==> src/rtl/child_fanin_collector.sv <==
// Collects one-word messages from N_CHILD children via round-robin req/ack,
// buffers {index, payload} in a small FIFO and streams them upstream.
module child_fanin_collector #(
    parameter  int N_CHILD    = 15,
    parameter  int DATA_W     = 8,
    parameter  int FIFO_DEPTH = 4,
    localparam int IDX_W      = $clog2(N_CHILD),
    localparam int CNT_W      = $clog2(FIFO_DEPTH) + 1
) (
    input  logic                        clk,
    input  logic                        rst_n,
    input  logic [N_CHILD-1:0]          child_req,
    input  logic [N_CHILD*DATA_W-1:0]   child_data,
    output logic [N_CHILD-1:0]          child_ack,
    output logic                        out_valid,
    input  logic                        out_ready,
    output logic [DATA_W-1:0]           out_data,
    output logic [IDX_W-1:0]            out_idx,
    output logic [CNT_W-1:0]            fifo_count
);
    localparam int PTR_W = $clog2(FIFO_DEPTH);

    typedef struct packed {
        logic [IDX_W-1:0]  idx;
        logic [DATA_W-1:0] data;
    } entry_t;

    entry_t [FIFO_DEPTH-1:0] mem_q;
    logic [PTR_W-1:0]        wr_ptr_q, rd_ptr_q;
    logic [CNT_W-1:0]        count_q, count_d;
    logic [IDX_W-1:0]        last_grant_q;

    logic                    grant_vld;
    logic [IDX_W-1:0]        grant_idx;
    logic [IDX_W-1:0]        cand;
    logic                    push, pop;

    // Search from last_grant+1 upward, wrapping modulo N_CHILD so unused
    // index codes are never produced.
    always_comb begin
        grant_vld = 1'b0;
        grant_idx = '0;
        cand      = '0;
        for (int k = 1; k <= N_CHILD; k++) begin
            cand = IDX_W'((32'(last_grant_q) + 32'(k)) % 32'(N_CHILD));
            if (!grant_vld && child_req[cand]) begin
                grant_vld = 1'b1;
                grant_idx = cand;
            end
        end
    end

    // No pass-through: a full FIFO blocks grants even if a pop happens this cycle.
    always_comb begin
        child_ack = '0;
        if (rst_n && grant_vld && (count_q < CNT_W'(FIFO_DEPTH)))
            child_ack[grant_idx] = 1'b1;
    end

    assign push      = |child_ack;
    assign pop       = out_valid & out_ready;
    assign out_valid = (count_q != '0);
    assign out_data  = mem_q[rd_ptr_q].data;
    assign out_idx   = mem_q[rd_ptr_q].idx;
    assign fifo_count = count_q;

    always_comb begin
        count_d = count_q;
        if (push && !pop)
            count_d = count_q + 1'b1;
        else if (!push && pop)
            count_d = count_q - 1'b1;
    end

    always_ff @(posedge clk or negedge rst_n) begin
        if (!rst_n) begin
            mem_q        <= '0;
            wr_ptr_q     <= '0;
            rd_ptr_q     <= '0;
            count_q      <= '0;
            last_grant_q <= IDX_W'(N_CHILD - 1);
        end else begin
            if (push) begin
                mem_q[wr_ptr_q].idx  <= grant_idx;
                mem_q[wr_ptr_q].data <= child_data[grant_idx*DATA_W +: DATA_W];
                wr_ptr_q             <= wr_ptr_q + 1'b1;
                last_grant_q         <= grant_idx;
            end
            if (pop)
                rd_ptr_q <= rd_ptr_q + 1'b1;
            count_q <= count_d;
        end
    end
endmodule
==> config.mk <==
export PLATFORM = ihp-sg13g2
export DESIGN_NAME = child_fanin_collector
export DESIGN_NICKNAME = d
export VERILOG_FILES = /design/src/rtl/child_fanin_collector.sv
export SDC_FILE = /design/constraint.sdc
export NUM_CORES = 1
export LEC_CHECK = 0
export BUFFER_PORTS_ARGS = -buffer_cell sg13g2_buf_2
export CAP_MARGIN = 20
export CORE_MARGIN = 30
export CORE_UTILIZATION = 60
export DETAILED_ROUTE_END_ITERATION = 8
export PLACE_DENSITY_LB_ADDON = 0.2
export SLEW_MARGIN = 5
export SYNTH_ARGS = -nofsm -noshare
export SYNTH_HDL_FRONTEND = slang
export SYNTH_SLANG_ARGS = --single-unit
==> constraint.sdc <==
create_clock -name clk -period 4.5 [get_ports clk]
set_input_delay 0.9 -clock clk [delete_from_list [all_inputs] [get_ports clk]]
set_output_delay 0.9 -clock clk [all_outputs]
set_load 0.05 [all_outputs]
==> flow_summary.json, run 1 <==
{
  "outcome": "finished with violations",
  "violations": "fanout limit",
  "wl_per_cell_um": 33.74,
  "ant_nets": 0,
  "synth_cell_types": 39,
  "fin_crit_sh": 0.9729,
  "critPathCaptureType": "output pin",
  "crit_chain": "buf_2, buf_1, nand2b_1, o21ai_1, a221oi_1, o21ai_1, o21ai_1, nand2b_1, nor4_2, buf_1, o21ai_1, nand4_1, buf_2, buf_1, buf_1, nand3_1, buf_4, nor2_1, buf_2",
  "tritoncts": "done",
  "core-area_um2": 25300,
  "holdPathStages": 2,
  "drt-metal2-wl_mm": 20.06,
  "setup_viol": 0,
  "min_from": "mem_q[4]",
  "grt_start_max_net_pins": 17,
  "min_to": "mem_q[4]",
  "path_delay_family": "buffers and inverters",
  "path_clk_slew_ns": 0.03,
  "worstPathRequired_ns": 3.60,
  "reg2reg_to": "mem_q[13]",
  "area_growth_pct": 14.08,
  "gp_congestion": 0.6533,
  "drive_above_1_share": 0.1593,
  "viasPerCell": 7.222,
  "syn_avg_cell_area_um2": 12.76,
  "r2r_setup_slack_ns": 0.40,
  "rows": 42,
  "worstSetupPathType": "primary input to output pin",
  "cp_max_fo": 8,
  "root_buffer": "buf_8",
  "die-area_um2": 48360,
  "maxSlewHeadroom": 0.8279,
  "synthCells": 1203,
  "wl_metal3_mm": 23.83,
  "reg2reg_depth": 22,
  "antenna_found_initial": 0,
  "dr.pass1.iters": 5,
  "ys_warn_count": 1,
  "htreeDepth": 4,
  "cp-start-kind": "primary input",
  "netlist_area_um2": 15340,
  "ios": 169,
  "layout_commonest_cell": "buf_1",
  "drv_fanout": 1,
  "num-nets-final": 1585,
  "cpPeakStageDelay_ns": 0.25,
  "die_w_um": 219.9,
  "hold_path.class": "register to register",
  "worstMarginPinSlew_ns": 0.4316,
  "io_buffers": 168,
  "arrival_ns": 3.48,
  "grt_pass1_vias": 10110,
  "grt_overflow": 0,
  "synth_nets": 1341,
  "diodes": 0,
  "clkSinkCount": 59,
  "max_freq_mhz": 228.4,
  "crit_path_top_delay_cell": "nor4_2",
  "ys_seq_area_frac": 0.1884,
  "synth-seq-cells": 59,
  "hold_viol_final": 0,
  "cp.buffers_inverters": 8,
  "wirelength_mm": 48.92,
  "cap_viol_max_count": 0,
  "grt_util_all_layers": 0.1297,
  "drc": 0,
  "vias": 10470,
  "insertion_delay_ns": 0.29,
  "final_cell_mix": "buf_1, buf_2, o21ai_1",
  "cts_buffers": 17,
  "clock_path_buffers": 2,
  "fill_cells": 1310,
  "slew_viol_final": 0,
  "final.setup.tns_ns": 0,
  "die_h_um": 219.9,
  "min_period_ns": 4.378,
  "tap_cells": 0,
  "dp_hpwl_mm": 39.90,
  "grt_pass1_wl_mm": 72.04,
  "drt_iter0_drc": 1269,
  "dr_wl_metal4_mm": 4.463,
  "reg2reg_from": "last_grant_q[2]",
  "finalClockSkew_ns": 0.008414,
  "start_util": 0.6065
}
[worst max path at each step]
stage / start / end / slack (ns) / cells past startpoint
after floorplan: child_req[11] / child_ack[13] / 0.36 / 19
after global placement: child_req[7] / child_ack[11] / 0.28 / 16
after detailed placement: child_req[12] / child_ack[1] / 0.19 / 16
after CTS: last_grant_q[0] / child_ack[1] / 0.15 / 17
after global routing: last_grant_q[2] / child_ack[9] / -0.03 / 19
final: child_req[8] / child_ack[5] / 0.12 / 19
[metal layers]
layer,share of wire,vias up,track usage
Metal1,-,4874,-
Metal2,0.41,4802,0.2847
Metal3,0.49,725,0.2303
Metal4,0.091,71,0.006792
Metal5,0.012,-,0.001660
[cell families after synthesis]
kind of cell	share of synthesized area
buf+inv	0.1192
compound gates	0.2499
xor+xnor	0.01230
flops	0.1884
simple gates	0.3006
mux	0.1296
[through the flow]
step / utilization / setup slack (ns) / hold slack [ns] / area, um2 / std cells
after detailed placement: 0.6530 / 0.1933 / 0.2754 / 16520 / 1410
after global placement: 0.6530 / 0.2784 / 0.2707 / 16520 / 1410
after CTS: 0.6837 / 0.1478 / 0.2836 / 17300 / 1432
after floorplan: - / 0.3571 / 0.2622 / 15340 / 1203
after global routing: 0.6919 / -0.02946 / 0.2945 / 17510 / 1450
final: 0.6919 / 0.1218 / 0.2810 / 17510 / 1450
[worst register-to-register path: stages, from the launching register on]
cell,delay (ns)
dfrbpq_1,0.29
buf_1,0.21
buf_1,0.19
nand3_1,0.37
buf_1,0.21
nor3_1,0.12
a221oi_1,0.11
nand3_1,0.19
nand2b_1,0.17
nor4_2,0.25
buf_1,0.14
o21ai_1,0.06
nand4_1,0.06
buf_2,0.10
buf_1,0.08
buf_1,0.11
buf_1,0.20
buf_1,0.24
mux2_1,0.22
a22oi_1,0.09
nor2_1,0.06
nor4_2,0.35
o21ai_1,0.15
[what timing repair did]
item                       CTS  global route
setup endpoints to repair    0            15
hold buffers                 0             0
setup buffers                0            18
resized for setup            0            16
[state kept, by name, indices dropped and copies added (netlist names)]
name          flops
mem_q            48
last_grant_q      4
fifo_count        3
rd_ptr_q          2
wr_ptr_q          2
[cells in the mapped netlist (all sizes together)]
master | count | area share
nor3 | 37 | 0.022
mux4 | 26 | 0.065
nand2b | 48 | 0.029
or3 | 8 | 0.0066
nand4 | 15 | 0.011
inv | 30 | 0.011
nor2b | 37 | 0.022
mux2 | 55 | 0.065
a21o | 47 | 0.039
a22oi | 61 | 0.043
a21oi | 63 | 0.038
and4 | 2 | 0.0019
or2 | 23 | 0.014
and2 | 27 | 0.016
o21ai | 153 | 0.090
xor2 | 2 | 0.0019
buf | 141 | 0.11
nor2 | 101 | 0.050
xnor2 | 11 | 0.010
and3 | 19 | 0.016
nand2 | 127 | 0.060
or4 | 5 | 0.0047
a221oi | 42 | 0.040
nand3 | 34 | 0.020
nor4 | 13 | 0.013
nand3b | 17 | 0.014
dfrbpq | 59 | 0.19
[layout make-up]
cell class	instances	area (um2)	area share
clock buffer	17	749.3	0.04281
clock inverter	5	27.22	0.001555
inverter	30	168.7	0.009639
multi-input combinational	973	10680	0.6099
sequential	59	2890	0.1651
timing repair buffer	366	2994	0.1710
Power of run 1 is left out: the tool's default activity adds up to more than one toggle a clock period on the data nets, which glitch-free logic cannot reach.
==> run 2: changes to the inputs <==
- CAP_MARGIN: 20 -> not set
- clock period: 4.5 -> 4.2 ns (I/O delays scaled with it)
==> flow_summary.json, run 2 (synthesis gave the netlist of run 1 again) <==
{
  "final.setup.tns_ns": 0,
  "critPathCaptureType": "output pin",
  "worstMarginPinSlew_ns": 0.6069,
  "fill_cells": 1340,
  "dr.pass1.iters": 7,
  "cp-start-kind": "register",
  "insertion_delay_ns": 0.29,
  "worstSetupPathType": "register to output pin",
  "largest_reg_flops": 48,
  "wl_per_cell_um": 33.80,
  "cap_viol_max_count": 0,
  "tritoncts": "done",
  "gp_congestion": 0.6637,
  "cts_buffers": 17,
  "drv_fanout": 1,
  "cp_max_fo": 8,
  "setup_viol": 0,
  "die_w_um": 219.9,
  "root_buffer": "buf_8",
  "grt_pass1_vias": 10300,
  "dp_hpwl_mm": 40.23,
  "layout_commonest_cell": "buf_2",
  "tap_cells": 0,
  "dr_wl_metal4_mm": 4.649,
  "grt_util_all_layers": 0.1315,
  "outcome": "finished with violations",
  "maxSlewHeadroom": 0.7580,
  "antenna_found_initial": 0,
  "core-area_um2": 25300,
  "ant_nets": 0,
  "top_register": "mem_q",
  "worstPathRequired_ns": 3.36,
  "slew_viol_final": 0,
  "ios": 169,
  "path_clk_slew_ns": 0.03,
  "drt-metal2-wl_mm": 20.17,
  "hold_viol_final": 0,
  "clkSinkCount": 59,
  "wl_metal3_mm": 23.97,
  "wirelength_mm": 49.73,
  "violations": "fanout limit",
  "viasPerCell": 7.271,
  "rows": 42,
  "drc": 0,
  "arrival_ns": 3.31,
  "grt_pass1_wl_mm": 73.55,
  "io_buffers": 168,
  "max_freq_mhz": 241.1,
  "start_util": 0.6065,
  "multi_input_area_um2": 10690,
  "drt_iter0_drc": 1113,
  "clock_path_buffers": 2,
  "min_period_ns": 4.148,
  "grt_start_max_net_pins": 17,
  "diodes": 0,
  "drive_above_1_share": 0.1734,
  "htreeDepth": 4,
  "die-area_um2": 48360,
  "area_growth_pct": 15.57,
  "hold_path.class": "register to register",
  "fin_crit_sh": 0.9877,
  "final_cell_mix": "buf_2, buf_1, o21ai_1",
  "finalClockSkew_ns": 0.002599,
  "vias": 10700,
  "num-nets-final": 1606,
  "cts_hold_buf": 0,
  "seq_area_um2": 2892,
  "grt_overflow": 0,
  "die_h_um": 219.9
}
[run 2: changes by cell type in the layout (fill, tap and decap cells not counted), moves of 2 or more]
cell	before	now
buf_2	178	198
inv_1	32	34
inv_2	3	1
nor2_1	92	90
nor2_2	9	11
nor2b_1	35	33
nor2b_2	2	4
[run 2: critical path, stage by stage, from the launching register on]
cell and delay (ns):
dfrbpq_1 0.25, buf_2 0.15, nor2b_1 0.32, nand2_1 0.25, o21ai_1 0.21, a221oi_1 0.14
a21o_2 0.23, or4_1 0.30, nor4_2 0.25, buf_1 0.14, o21ai_1 0.08, nand4_1 0.10
buf_1 0.12, inv_1 0.05, or3_1 0.17, nor2_1 0.07, buf_2 0.18
[run 2: through the flow]
stage | hold slack (ns) | setup slack, ns | cell area [um2] | util | cells
2_1_floorplan | 0.2622 | 0.1771 | 15340 | - | 1203
3_3_place_gp | 0.2704 | 0.02987 | 16670 | 0.6589 | 1426
3_5_place_dp | 0.2766 | -0.09606 | 16670 | 0.6589 | 1426
4_1_cts | 0.2844 | 0.03228 | 17460 | 0.6901 | 1448
5_1_grt | 0.2963 | -0.03143 | 17730 | 0.7009 | 1471
6_report | 0.2814 | 0.05173 | 17730 | 0.7009 | 1471
[run 2: timing repair]
action | 4_1_cts | 5_1_grt
gates resized for setup | 2 | 25
setup endpoints to repair | 5 | 16
pin swaps | 2 | 10
setup buffers | 0 | 23
cloned | 0 | 0
endpoints found under the hold margin | 0 | 0
[run 2: layout make-up]
type | instances | area share
Multi-Input combinational cell | 973 | 0.6030
Timing Repair Buffer | 387 | 0.1808
Sequential cell | 59 | 0.1631
Clock buffer | 17 | 0.04226
Inverter | 30 | 0.009310
Clock inverter | 5 | 0.001535
[run 2: path summary, 6_finish.rpt]
check / endpoint / from / depth (start not counted) / slack [ns]
worst max-delay path: child_ack[7] / last_grant_q[2] / 16 / 0.05
worst min-delay path: mem_q[24] / mem_q[24] / 2 / 0.28
worst max register to register: mem_q[0] / last_grant_q[2] / 20 / 0.18
worst min register to register: mem_q[24] / mem_q[24] / 2 / 0.28
max in group asynchronous: mem_q[36] / rst_n / 4 / 2.63
min in group asynchronous: mem_q[4] / rst_n / 1 / 0.78
[run 2: metal layers]
layer / GRT usage / part of all wire
Metal2: 0.2884 / 0.41
Metal3: 0.2334 / 0.48
Metal4: 0.006521 / 0.093
Metal5: 0.002382 / 0.019
Power of run 2 is left out for the same reason.
